==> src/rtl/result_queue.sv <==
// rtl/result_queue.sv - Result FIFO with bus-mapped head/status/control, drop accounting and level irq.
module result_queue #(
    parameter int DEPTH      = 4,
    parameter int IRQ_THRESH = 1
) (
    input  logic        clk,
    input  logic        reset,
    input  logic        res_valid,
    output logic        res_ready,
    input  logic [31:0] res_w,
    input  logic [5:0]  res_l,
    input  logic        res_ovf,
    input  logic [15:0] saddress,
    input  logic        srd,
    input  logic        swr,
    input  logic [31:0] sdata_in,
    output logic [31:0] sdata_out,
    output logic        irq
);

    localparam int AW = $clog2(DEPTH);

    localparam logic [15:0] ADDR_HEAD_W = 16'h03B0;
    localparam logic [15:0] ADDR_HEAD_L = 16'h03B8;
    localparam logic [15:0] ADDR_STATUS = 16'h03C0;
    localparam logic [15:0] ADDR_CTRL   = 16'h03C8;

    logic [38:0]   mem_q [DEPTH];
    logic [AW-1:0] rd_ptr_q, rd_ptr_d;
    logic [AW-1:0] wr_ptr_q, wr_ptr_d;
    logic [4:0]    count_q, count_d;
    logic          sticky_q, sticky_d;
    logic [7:0]    drop_cnt_q, drop_cnt_d;
    logic          srd_q, swr_q;
    logic          srd_arm_q, swr_arm_q;
    logic [31:0]   sdata_out_q, sdata_out_d;
    logic          irq_q, irq_d;

    logic        full, empty;
    logic        rd_ev, wr_ev, ctrl_wr;
    logic        pop_req, flush_req, clr_req;
    logic        pop_eff, push_eff, drop_eff;
    logic [38:0] head;

    assign full  = (count_q == 5'(DEPTH));
    assign empty = (count_q == 5'd0);
    assign head  = mem_q[rd_ptr_q];

    // Arm flags make a strobe still high when reset releases wait for a fresh rising edge.
    assign rd_ev   = srd & ~srd_q & srd_arm_q;
    assign wr_ev   = swr & ~swr_q & swr_arm_q;
    assign ctrl_wr = wr_ev && (saddress == ADDR_CTRL);

    assign pop_req   = ctrl_wr & sdata_in[0];
    assign flush_req = ctrl_wr & sdata_in[1];
    assign clr_req   = ctrl_wr & sdata_in[2];

    assign pop_eff  = pop_req & ~empty & ~flush_req;
    assign push_eff = res_valid & (~full | pop_eff) & ~flush_req;
    assign drop_eff = res_valid & full & ~pop_eff & ~flush_req;

    always_comb begin
        rd_ptr_d   = rd_ptr_q;
        wr_ptr_d   = wr_ptr_q;
        count_d    = count_q;
        sticky_d   = sticky_q;
        drop_cnt_d = drop_cnt_q;

        if (flush_req) begin
            rd_ptr_d = '0;
            wr_ptr_d = '0;
            count_d  = 5'd0;
        end else begin
            if (pop_eff)  rd_ptr_d = rd_ptr_q + 1'b1;
            if (push_eff) wr_ptr_d = wr_ptr_q + 1'b1;
            if (push_eff && !pop_eff)      count_d = count_q + 5'd1;
            else if (pop_eff && !push_eff) count_d = count_q - 5'd1;
        end

        if (clr_req) begin
            sticky_d   = 1'b0;
            drop_cnt_d = 8'd0;
        end else if (drop_eff) begin
            sticky_d = 1'b1;
            if (drop_cnt_q != 8'hFF) drop_cnt_d = drop_cnt_q + 8'd1;
        end

        irq_d = (IRQ_THRESH != 0) && (count_d >= 5'(IRQ_THRESH));
    end

    // Read data reflects state before any CTRL write landing on the same edge.
    always_comb begin
        sdata_out_d = sdata_out_q;
        if (rd_ev) begin
            case (saddress)
                ADDR_HEAD_W: sdata_out_d = empty ? 32'd0 : head[31:0];
                ADDR_HEAD_L: sdata_out_d = empty ? 32'd0 : {25'd0, head[38:32]};
                ADDR_STATUS: sdata_out_d = {8'd0, drop_cnt_q, 5'd0, sticky_q, full, empty, 3'd0, count_q};
                default:     sdata_out_d = 32'd0;
            endcase
        end
    end

    always_ff @(posedge clk or posedge reset) begin
        if (reset) begin
            rd_ptr_q    <= '0;
            wr_ptr_q    <= '0;
            count_q     <= 5'd0;
            sticky_q    <= 1'b0;
            drop_cnt_q  <= 8'd0;
            srd_q       <= 1'b0;
            swr_q       <= 1'b0;
            srd_arm_q   <= 1'b0;
            swr_arm_q   <= 1'b0;
            sdata_out_q <= 32'd0;
            irq_q       <= 1'b0;
        end else begin
            rd_ptr_q    <= rd_ptr_d;
            wr_ptr_q    <= wr_ptr_d;
            count_q     <= count_d;
            sticky_q    <= sticky_d;
            drop_cnt_q  <= drop_cnt_d;
            srd_q       <= srd;
            swr_q       <= swr;
            srd_arm_q   <= srd_arm_q | ~srd;
            swr_arm_q   <= swr_arm_q | ~swr;
            sdata_out_q <= sdata_out_d;
            irq_q       <= irq_d;
        end
    end

    always_ff @(posedge clk) begin
        if (push_eff) mem_q[wr_ptr_q] <= {res_ovf, res_l, res_w};
    end

    assign res_ready = ~full;
    assign sdata_out = sdata_out_q;
    assign irq       = irq_q;

endmodule

==> config.mk <==
export PLATFORM = ihp-sg13g2
export DESIGN_NAME = result_queue
export DESIGN_NICKNAME = d
export VERILOG_FILES = /design/src/rtl/result_queue.sv
export SDC_FILE = /design/constraint.sdc
export NUM_CORES = 1
export LEC_CHECK = 0
export BUFFER_PORTS_ARGS = -buffer_cell sg13g2_buf_2
export CORE_MARGIN = 25
export CORE_UTILIZATION = 25
export DETAILED_ROUTE_END_ITERATION = 8
export PLACE_DENSITY_LB_ADDON = 0.15
export SYNTH_ARGS = -nofsm -noshare
export SYNTH_HDL_FRONTEND = slang
export SYNTH_SLANG_ARGS = --single-unit
export TNS_END_PERCENT = 30
==> constraint.sdc <==
create_clock -name clk -period 4.1 [get_ports clk]
set_input_delay 0.41 -clock clk [delete_from_list [all_inputs] [get_ports clk]]
set_output_delay 0.41 -clock clk [all_outputs]
set_load 0.02 [all_outputs]
### After elaboration in Yosys (flattened, before gate mapping)

Memory sizes are Yosys's and may differ from the RTL's.
Index checks and enable logic that the tools add are counted.

| word-level totals | value |
|---|---|
| register bits | 55 |
| RAM bits | 156 |
| input bits | 92 |
| memories | 1 |

Memory list:

| memory | words | bits a word | read ports | clocked after memory_dff | write ports | line | text |
|---|---|---|---|---|---|---|---|
| mem_q | 4 | 39 | 1 | 0 | 1 | 28 | `logic [38:0] mem_q [DEPTH];` |

| operators by class | value |
|---|---|
| $add $sub $neg | 5 |
| magnitude comparators | 1 |
| equal/unequal tests | 6 |
| mux-type cells | 17 |
| bitwise gates (word level) | 25 |
| reduce and logical (&&, ||, !) cells | 11 |

Operators by type and width:

| operator | count |
|---|---|
| one-hot mux 32 bit (3 select lines) | 1 |
| == test 16 x 10 -> 1 bit, second input constant | 4 |
| two-way mux 32 bit | 1 |
| two-way mux 8 bit | 3 |
| two-way mux 5 bit | 3 |
| AND 1 bit | 14 |
| adder 8 x 1 -> 8 bit, second input constant | 1 |
| two-way mux 2 bit | 4 |
| != test 8 bit, second input constant | 1 |
| inverter 1 bit | 8 |
| nonzero test 2 bit | 4 |
| two-way mux 7 bit | 1 |
| adder 5 x 1 -> 5 bit, second input constant | 1 |
| == test 5 x 3 -> 1 bit, second input constant | 1 |
| greater-or-equal comparator 5 x 1 -> 1 bit, second input constant | 1 |
| logical NOT 5 bit | 1 |
| subtractor 5 x 1 -> 5 bit, second input constant | 1 |
| adder 2 x 1 -> 2 bit, second input constant | 2 |
| two-way mux 1 bit | 4 |
| logical AND 1 bit | 3 |
| bitwise OR 1 bit | 3 |
| logical NOT 1 bit | 2 |
| AND reduction 2 bit | 1 |

### Logic depth before layout (Yosys ltp)

Gate-level depths: netlist of run 1.

| depth | value |
|---|---|
| depth in word-level cells | 16 |
| depth in mapped cells | 12 |
| gate-level depth less buffers | 7 |

### Worst setup path after synthesis of run 1

No wires, ideal clock.

| timing path | value |
|---|---|
| path type | input to register |
| from | in saddress[0] |
| to | mem mem_q[0][0] |
| data arrival time | 1.877 ns |
| data required time | 3.978 ns |
| setup slack | 2.101 ns |
| stages on the path | 10 |
| path buffers | 3 |
| cell sequence | or3_1 -> or4_1 -> nor4_2 -> nand2_2 -> a21o_1 -> buf_4 -> nor4_2 -> buf_4 -> buf_8 -> mux2_1 |

| between the ends | value |
|---|---|
| word-level cells in the longest chain between the ends | 10 |
| elaborated cells on any way between the ends | 12 |
| those cells by class | 1 x eq/ne; 2 x mux; 8 x bitwise; 1 x reduce/logical |

Ends and longest elaborated chain:

| what | line | text |
|---|---|---|
| start, declared | 13 | `input logic [15:0] saddress,` |
| == test 16 x 10 -> 1 bit (*) | 52 | `assign ctrl_wr = wr_ev && (saddress == ADDR_CTRL);` |
| logical AND 1 bit (*) | 52 |  |
| AND 1 bit (on tied branches) | 54, 55 |  |
| AND 1 bit or inverter 1 bit (tied branches) | 58, 59 |  |
| AND 1 bit | 58 | `assign pop_eff = pop_req & ~empty & ~flush_req;` |
| bitwise OR 1 bit | 59 | `assign push_eff = res_valid & (~full \| pop_eff) & ~flush_req;` |
| AND 1 bit | 59 |  |
| AND 1 bit (*) | 59 |  |
| two-way mux 1 bit (*) | 133 | `if (push_eff) mem_q[wr_ptr_q] <= {res_ovf, res_l, res_w};` |
| two-way mux 1 bit (implied by the code) (*) | 133 |  |
| end, declared | 28 |  |

Every way passes the cells marked *; elsewhere a longest branch is shown, timed or not.

### Final worst setup path of run 1

| timing path | value |
|---|---|
| from | in saddress[7] |
| to | mem mem_q[2][5] |

The elaborated chain is that of the path after synthesis.

==> flow_metrics.py, run 1 <==
metrics = {
    "placement": {
        "gp_congestion": 0.499,
        "place_area_sq_mm": 0.0194,
        "port_buffers": 96,
        "dp.cells": 967,
        "dp_hpwl_um": 27200,
    },
    "min_path": {
        "hp-class": "primary input to register",
    },
    "cells_and_area": {
        "seq_area_sq_mm": 0.0103,
        "final_cell_mix": "211 x dfrbpq_1, 156 x mux2_1, 156 x tiehi",
        "multi_input_area_sq_mm": 0.00651,
        "final_common_cell": "dfrbpq_1",
        "nets": 1093,
        "n_antenna_cell": 0,
        "finalInstanceArea_sq_mm": 0.0209,
        "areaGrowthSynthToFinish_pct": 19.1,
        "final-instance-count-excl-fill": 1001,
        "final_layout_size_suffix_gt1_frac": 0.140,
        "n_fill_cell": 4430,
    },
    "sta": {
        "maxSlewHeadroom": 0.748,
        "drv_slew": 0,
        "setup_viol": 0,
        "post-route-period-util": 0.640,
        "fanout_violations": 0,
        "finalCriticalPeriod_ps": 2620,
        "fin_tns_setup_ps": 0,
        "skew_ps": 9.73,
        "rsz0062_at_grt": "no",
        "hold_violations": 0,
        "fmax_ghz": 0.381,
        "worst_slew_pin_slew_ps": 633,
    },
    "clocking": {
        "path_clk_slew_ps": 30,
        "cts-root-buf": "buf_8",
        "cts_buffers": 32,
        "hold_buffers": 0,
        "cts-resized-gates": 0,
        "clkSinkCount": 211,
        "cts_tree": "built",
        "post-cts-setup-buffer-count": 0,
        "cts_max_path_buffers": 3,
        "clkLatencyLatePin_ps": 310,
        "cts-htree-levels": 2,
    },
    "floorplan": {
        "die_x_um": 315,
        "core-area_sq_mm": 0.0689,
        "taps": 0,
        "die_h_um": 315,
        "die_area_sq_mm": 0.0990,
        "initial_core_util": 0.254,
        "ios": 126,
        "rows": 69,
    },
    "drt": {
        "wirelength_um": 36300,
        "dr_wl_metal3_um": 17300,
        "via_count": 5959,
        "wl_per_cell_um": 36.3,
        "drc": 0,
        "route.metal4.wl_um": 131,
        "ant_nets": 0,
        "drt_iter0_drc": 188,
        "wl_metal2_um": 18900,
        "via_per_inst": 5.95,
        "drt-pass1-iter-count": 4,
    },
    "run_status": {
        "outcome": "complete, no violations",
    },
    "synth": {
        "synth_ff_type": "dfrbpq_1",
        "synth_warnings": 1,
        "synth_cells": 710,
        "yosysSeqAreaShare": 0.590,
        "synth.avg_cell_area_sq_um": 24.7,
        "syn_area_sq_mm": 0.0175,
        "synth_cell_types": 33,
        "ys_ff_latch": 211,
    },
    "worst_setup_path": {
        "critical_path.slowest_cell": "nor4_2",
        "critical_path_buf_inv_count": 3,
        "required_ps": 4280,
        "slowest_delay_ps": 500,
        "cp-start-kind": "primary input",
        "critPathArrivalTime_ps": 2810,
        "cp_max_fo": 8,
        "critPathCaptureType": "register",
        "path_delay_family": "simple AND/OR/NAND/NOR gates",
        "crit_chain": "buf_2, nor2b_1, nand3_1, nor4_2, nand2_2, a21o_1, nor4_2, buf_2, buf_1, mux2_1",
        "critical_path_class": "primary input to register",
    },
    "power": {
        "powerDensity_mw_per_mm2": 340,
        "irDropWorstVdd_mv": 3.44,
        "finalPower_w": 0.00710,
        "p_leak_nw": 3120,
    },
    "global_routing": {
        "first_global_vias": 6611,
        "grtUsageTotal": 0.0481,
        "overflow": 0,
        "grt_first_pass_wirelength_um": 52900,
        "grt_max_degree": 9,
        "antenna_found_initial": 0,
    },
    "run": {
        "cap_violations": 0,
    },
}
[layer usage]
| metal | part of all wire | vias to the layer above | global-route usage |
|---|---|---|---|
| Metal2 | 0.52 | 2719 | 0.112 |
| Metal1 | - | 3221 | - |
| Metal4 | 0.0036 | 0 | 0 |
| Metal5 | 0 | - | 0 |
| Metal3 | 0.48 | 19 | 0.0831 |
[cells by family (layout without fill, tap and decap cells)]
| group | after synthesis | after routing | share of synthesized area |
|---|---|---|---|
| multiplexers | 195 | 195 | 0.246 |
| buffers and inverters | 82 | 218 | 0.0381 |
| XOR/XNOR | 5 | 5 | 0.00414 |
| AO/OA/AOI/OAI | 89 | 89 | 0.0509 |
| other | 1 | 156 | 0.000414 |
| AND/OR/NAND/NOR | 127 | 127 | 0.0699 |
| flip-flops | 211 | 211 | 0.590 |
[state kept, by name (all words and copies together) (netlist names)]
| signal | flops |
|---|---|
| mem_q | 156 |
| sdata_out | 32 |
| drop_cnt_q | 8 |
| count_q | 5 |
| rd_ptr_q | 2 |
| wr_ptr_q | 2 |
| irq | 1 |
| srd_arm_q | 1 |
| srd_q | 1 |
| sticky_q | 1 |
| swr_arm_q | 1 |
| swr_q | 1 |
[worst paths after layout]
path / startpoint / to / slack, ps / cells past startpoint
worst max register to register: swr_arm_q$_DFF_PP0_ / mem_q[2][5]$_DFFE_PP_ / 1530 / 9
worst min-delay path: swr / swr_q$_DFF_PP0_ / 210 / 1
max in group asynchronous: reset / sdata_out[28]$_DFFE_PP0P_ / 2730 / 5
worst min register to register: sdata_out[6]$_DFFE_PP0P_ / sdata_out[6]$_DFFE_PP0P_ / 290 / 2
worst max-delay path: saddress[7] / mem_q[2][5]$_DFFE_PP_ / 1480 / 10
min in group asynchronous: reset / drop_cnt_q[2]$_DFFE_PP0P_ / 500 / 2
[cells in the mapped netlist (2+ instances only)]
cell | n | share of area
a21o_1 | 6 | 0.0044
a21oi_1 | 28 | 0.015
a221oi_1 | 7 | 0.0058
a22oi_1 | 14 | 0.0087
and2_1 | 7 | 0.0036
and3_1 | 4 | 0.0029
buf_1 | 33 | 0.014
buf_2 | 12 | 0.0062
buf_4 | 5 | 0.0041
buf_8 | 4 | 0.0054
dfrbpq_1 | 211 | 0.59
inv_1 | 28 | 0.0087
mux2_1 | 156 | 0.16
mux4_1 | 39 | 0.085
nand2_1 | 16 | 0.0066
nand2b_1 | 5 | 0.0026
nand3_1 | 23 | 0.012
nand4_1 | 2 | 0.0012
nor2_1 | 32 | 0.013
nor2b_1 | 5 | 0.0026
nor3_1 | 8 | 0.0041
nor4_1 | 8 | 0.0050
nor4_2 | 7 | 0.0087
o21ai_1 | 34 | 0.018
or3_1 | 3 | 0.0022
or4_1 | 3 | 0.0025
xnor2_1 | 3 | 0.0025
xor2_1 | 2 | 0.0017
[layout make-up]
cell class                      instances  area share
Sequential cell                       211       0.495
Multi-Input combinational cell        416       0.312
Clock buffer                           34      0.0687
Timing Repair Buffer                  156      0.0628
Tie cell                              156      0.0542
Inverter                               28     0.00730
[where the power goes]
group          internal, W  switching [W]
logic             0.000747       0.000410
clock network      0.00111       0.000619
registers          0.00391       0.000289
[metrics by stage]
| step | hold slack, ps | util | setup WS, ps |
|---|---|---|---|
| 3_3_place_gp | 274 | 0.282 | 1080 |
| 4_1_cts | 179 | 0.303 | 1400 |
| 6_report | 211 | 0.303 | 1480 |
| 5_1_grt | 172 | 0.303 | 1230 |
| 2_1_floorplan | 262 | - | 2100 |
| 3_5_place_dp | 277 | 0.282 | 1080 |
Power figures use the tool's default switching activity.
==> run 2: changes to the inputs <==
Settings changed: ABC_AREA set to 1.
Clock period 4.1 ns to 2.6 ns, I/O delays scaled along.
==> run 2 against run 1 <==
Against the previous run:
- critical path type is now register to register
- setup slack worse by 850 ps
- die area grew 3.0%
- total power up 51%
- via count grew 32%
- final cell count rose by 44%
- sequential cell count did not move
- largest power group unchanged
- clock power is 57% higher
- sequential share of layout area fell by 1.5 points
- count of clock-buffer cells in the layout stayed put
- critical endpoint is now mem_q[1][19]$_DFFE_PP_
- global-route usage is 0.087 points lower
- design area increased by 3.1%
==> flow_metrics.py, run 2 <==
metrics = {
    "run_status": {
        "outcome": "complete, no violations",
    },
    "sta": {
        "fanout_violations": 0,
        "rsz0062_at_grt": "no",
        "setup_viol": 0,
        "worst_slew_pin_slew_ps": 522,
        "maxSlewHeadroom": 0.792,
        "hold_violations": 0,
        "finalCriticalPeriod_ps": 1980,
        "drv_slew": 0,
        "skew_ps": 9.53,
        "fmax_ghz": 0.506,
        "post-route-period-util": 0.760,
        "fin_tns_setup_ps": 0,
    },
    "clocking": {
        "hold_buffers": 0,
        "cts-root-buf": "buf_8",
        "clkSinkCount": 211,
        "clkLatencyLatePin_ps": 310,
        "cts-htree-levels": 2,
        "cts_tree": "built",
        "cts_max_path_buffers": 3,
        "path_clk_slew_ps": 30,
        "post-cts-setup-buffer-count": 0,
        "cts_buffers": 32,
        "cts-resized-gates": 0,
    },
    "worst_setup_path": {
        "cp_max_fo": 8,
        "required_ps": 2770,
        "critPathCaptureType": "register",
        "critPathArrivalTime_ps": 2150,
        "cp-start-kind": "register",
        "critical_path_class": "register to register",
    },
    "synth": {
        "synth.most_common_cell": "o21ai_1",
        "syn_area_sq_mm": 0.0181,
        "yosysTopAreaCell": "dfrbpq_1",
        "synth.avg_cell_area_sq_um": 16.1,
        "synth_cells": 1125,
        "synth_cell_types": 27,
        "synthTopCellsByCount": "213 x o21ai_1, 211 x dfrbpq_1, 175 x nand2_1",
        "ys_ff_latch": 211,
        "synth_warnings": 1,
        "synth_ff_type": "dfrbpq_1",
        "yosysSeqAreaShare": 0.570,
        "synth_top_area_share": 0.570,
        "yosys-top-cells-area": "dfrbpq_1 57%, o21ai_1 11%, nand2_1 7.0%",
    },
    "run": {
        "cap_violations": 0,
    },
    "cells_and_area": {
        "n_antenna_cell": 0,
        "largest_reg_flops": 156,
        "final_cell_mix": "213 x o21ai_1, 211 x dfrbpq_1, 175 x nand2_1",
        "final-instance-count-excl-fill": 1446,
        "final_common_cell": "o21ai_1",
        "max_flop_register": "mem_q",
        "final_layout_size_suffix_gt1_frac": 0.112,
        "nets": 1538,
        "areaGrowthSynthToFinish_pct": 18.5,
    },
    "global_routing": {
        "overflow": 0,
        "antenna_found_initial": 0,
        "grt_first_pass_wirelength_um": 57000,
        "first_global_vias": 8635,
        "grtUsageTotal": 0.0472,
        "grt_max_degree": 9,
    },
    "power": {
        "powerDensity_mw_per_mm2": 497,
        "p_leak_nw": 3180,
        "irDropWorstVdd_mv": 9.83,
    },
    "placement": {
        "gp_congestion": 0.509,
        "dp_hpwl_um": 28700,
        "dp.cells": 1412,
        "port_buffers": 96,
    },
    "floorplan": {
        "die_h_um": 319,
        "core-area_sq_mm": 0.0711,
        "ios": 126,
        "die_area_sq_mm": 0.102,
        "taps": 0,
        "initial_core_util": 0.255,
        "rows": 70,
        "die_x_um": 319,
    },
    "min_path": {
        "hp-class": "primary input to register",
    },
    "drt": {
        "drt-pass1-iter-count": 4,
        "via_count": 7877,
        "via_per_inst": 5.45,
        "ant_nets": 0,
        "wl_per_cell_um": 25.6,
        "drc": 0,
        "drt_iter0_drc": 242,
        "wirelength_um": 37000,
    },
}
run 2: changes by cell type after synthesis, sizes merged, moves of 7 or more:
| cell | delta |
|---|---|
| a21oi | +73 |
| a221oi | -7 |
| a22oi | +24 |
| buf | +18 |
| inv | +103 |
| mux2 | -142 |
| mux4 | -39 |
| nand2 | +167 |
| nand2b | +12 |
| nand3 | -8 |
| nor2 | +70 |
| nor4 | -15 |
| o21ai | +179 |
run 2: path summary, 6_finish.rpt:
path,start,end,slack [ps],cells after the start
worst min-delay path,swr,swr_q$_DFF_PP0_,60,1
worst max-delay path,count_q[0]$_DFF_PP0_,mem_q[1][19]$_DFFE_PP_,620,12
worst max register to register,count_q[0]$_DFF_PP0_,mem_q[1][19]$_DFFE_PP_,620,12
max in group asynchronous,reset,sdata_out[31]$_DFFE_PP0P_,1640,4
worst min register to register,mem_q[1][22]$_DFFE_PP_,mem_q[1][22]$_DFFE_PP_,290,2
min in group asynchronous,reset,swr_arm_q$_DFF_PP0_,360,2
run 2: cells by family after synthesis:
logic type                Yosys count  synth area share
other                               1          0.000400
buffers and inverters             203            0.0867
AOI/OAI and AO/OA                 352             0.180
and+or+nand+nor                   343             0.149
xor gates and xnor gates            1          0.000800
muxes                              14            0.0140
DFF                               211             0.570
run 2: final cells by class:
cell class,instances,area [sq um]
Clock buffer,34,1430
Fill cell,4844,49600
Inverter,131,720
Multi-Input combinational cell,710,6230
Sequential cell,211,10300
Tie cell,156,1130
Timing Repair Buffer,204,1660
run 2: metal layers:
layer	part of all wire	up-vias	routed length [um]	GRT usage
Metal5	0	-	0	0
Metal4	0.0030	0	111	0
Metal3	0.51	18	18700	0.0875
Metal2	0.49	3517	18200	0.102
Metal1	-	4342	-	-
run 2: metrics by stage:
stage           util  instance area, sq um  worst slack (ps)  hold WS, ps  power (W)
3_5_place_dp   0.282                 20100               377          277    0.00804
5_1_grt        0.303                 21500               344         17.0     0.0113
4_1_cts        0.303                 21500               531         23.4     0.0108
6_report       0.303                 21500               624         59.4     0.0107
2_1_floorplan      -                 19300              1170          262    0.00763
3_3_place_gp   0.282                 20100               380          274    0.00802
run 2: critical path, cell delays in order (launching register included):
cell      delay, ps
dfrbpq_1        240
nor2_2           80
nand2_2          40
nor2_2           50
nor2_2           70
nand3_1         260
nand2_2          90
nand2_2         100
inv_4            50
nand3_1         320
buf_1           230
buf_1           190
o21ai_1         120
run 2: report_power, final:
| group | internal [W] | switching (W) | total [W] |
|---|---|---|---|
| clock network | 0.00175 | 0.000967 | 0.00272 |
| logic | 0.000650 | 0.000920 | 0.00157 |
| registers | 0.00602 | 0.000388 | 0.00641 |
==> run 3: changes to the inputs <==
Clock period 2.6 ns to 1.6 ns, I/O delays scaled along.
==> run 3 against run 2 <==
Against the previous run:
- sequential power up 62%
- wire length up 1.9%
- sequential share of layout area down 1.3 points
- critical path depth up 1
- maximum frequency up 34%
- total power up 64%
- design area up 2.8%
- count of clock-buffer cells in the layout unchanged
- critical endpoint is now irq$_DFF_PP0_
- highest routed layer unchanged
==> flow_metrics.py, run 3 (synthesized netlist as in run 2, its figures left out) <==
metrics = {
    "worst_setup_path": {
        "required_ps": 1790,
        "reg2reg_depth": 13,
        "rrSetupSlack_ps": 130,
        "r2r-start": "count_q[0]$_DFF_PP0_",
        "critPathCapture": "irq$_DFF_PP0_",
        "cp-start-kind": "register",
        "regToRegEndpoint": "irq$_DFF_PP0_",
        "critPathArrivalTime_ps": 1660,
        "critPathCaptureType": "register",
        "cp_max_fo": 4,
        "startpoint": "count_q[0]$_DFF_PP0_",
        "critical_path_class": "register to register",
    },
    "power": {
        "irDropWorstVdd_mv": 20.6,
        "powerDensity_mw_per_mm2": 795,
        "finalPower_w": 0.0176,
        "p_leak_nw": 3150,
    },
    "clocking": {
        "clkSinkCount": 211,
        "cts_tree": "built",
        "cts-root-buf": "buf_8",
        "cts_buffers": 32,
        "path_clk_slew_ps": 30,
        "cts_max_path_buffers": 3,
        "cts-htree-levels": 2,
        "clkLatencyLatePin_ps": 310,
    },
    "cells_and_area": {
        "nets": 1576,
        "final_common_cell": "o21ai_1",
        "final_layout_size_suffix_gt1_frac": 0.144,
        "areaGrowthSynthToFinish_pct": 21.8,
        "final_cell_mix": "213 x o21ai_1, 211 x dfrbpq_1, 175 x nand2_1",
        "post-route-util": 0.311,
        "n_fill_cell": 4801,
        "max_flop_register": "mem_q",
        "largest_reg_flops": 156,
        "n_antenna_cell": 0,
    },
    "floorplan": {
        "core-area_sq_mm": 0.0711,
        "initial_core_util": 0.255,
        "ios": 126,
        "rows": 70,
        "die_x_um": 319,
        "die_h_um": 319,
        "die_area_sq_mm": 0.102,
        "taps": 0,
    },
    "sta": {
        "fanout_violations": 0,
        "drv_slew": 0,
        "worst_slew_pin_slew_ps": 280,
        "setup_viol": 0,
        "finalCriticalPeriod_ps": 1470,
        "hold_violations": 0,
        "rsz0062_at_grt": "yes",
        "fin_tns_setup_ps": 0,
        "maxSlewHeadroom": 0.888,
        "post-route-period-util": 0.922,
        "skew_ps": 7.67,
        "fmax_ghz": 0.678,
    },
    "drt": {
        "via_count": 7921,
        "wl_per_cell_um": 25.4,
        "drc": 0,
        "drt_iter0_drc": 204,
        "via_per_inst": 5.34,
        "drt-pass1-iter-count": 4,
        "ant_nets": 0,
        "wirelength_um": 37700,
    },
    "min_path": {
        "hp-class": "primary input to register",
        "holdPathStages": 3,
    },
    "run_status": {
        "outcome": "complete, no violations",
    },
    "global_routing": {
        "overflow": 0,
        "antenna_found_initial": 0,
        "first_global_vias": 8432,
        "grtUsageTotal": 0.0474,
        "grt_max_degree": 9,
        "grt_first_pass_wirelength_um": 56700,
    },
    "placement": {
        "gp_congestion": 0.508,
        "port_buffers": 96,
        "dp_hpwl_um": 29300,
    },
    "run": {
        "cap_violations": 0,
    },
}
[run 3: metal layers]
metal | track usage | wire length [um]
Metal4 | 0 | 141
Metal5 | 0 | 0
Metal2 | 0.104 | 18900
Metal3 | 0.0874 | 18700
[run 3: stage by stage]
| stage | setup slack (ps) | cell area [sq um] | hold slack [ps] | cells |
|---|---|---|---|---|
| after floorplan | 269 | 19300 | 192 | 1280 |
| after global placement | 3.32 | 20500 | 267 | 1441 |
| after detailed placement | 16.3 | 20500 | 268 | 1441 |
| after CTS | 47.8 | 22000 | 3.02 | 1477 |
| after global routing | -38.2 | 22100 | 0.652 | 1484 |
| final | 125 | 22100 | 33.4 | 1484 |
[run 3: worst min path at each step]
stage / startpoint / to
2_1_floorplan: srd / srd_q$_DFF_PP0_
3_3_place_gp: srd / srd_q$_DFF_PP0_
3_5_place_dp: srd / srd_q$_DFF_PP0_
4_1_cts: res_w[7] / mem_q[3][7]$_DFFE_PP_
5_1_grt: res_w[7] / mem_q[3][7]$_DFFE_PP_
6_report: res_w[31] / mem_q[3][31]$_DFFE_PP_
[run 3: where the power goes]
group / internal [W] / total (W) / switching, W
Combinational: 0.00122 / 0.00278 / 0.00155
Clock: 0.00285 / 0.00441 / 0.00156
Sequential: 0.00978 / 0.0104 / 0.000617
[run 3: worst max-delay path: stages, from the launching register on]
cell      delay [ps]
dfrbpq_1         180
nor2_2           100
nand2_2           70
nor2_2           110
nor2_2            50
nand3_1           60
buf_2            110
nand3_1          170
buf_1            120
xor2_1           100
nand2_1           80
nand2b_1          40
nand3_1           90
nand2_1           60
[run 3: timing repair]
action,4_1_cts,5_1_grt
endpoints found under the setup margin,0,99
hold buffers,2,0
resized for setup,0,8
endpoints found under the hold margin,4,0
setup buffers,0,7
[run 3: layout make-up]
| class | instances | area, sq um | area share |
|---|---|---|---|
| tie cells | 156 | 1130 | 0.0512 |
| clock buffers | 34 | 1430 | 0.0648 |
| flip-flops and latches | 211 | 10300 | 0.468 |
| multi-input cells | 710 | 6230 | 0.282 |
| repair buffers | 242 | 2250 | 0.102 |
| inverters | 131 | 720 | 0.0326 |
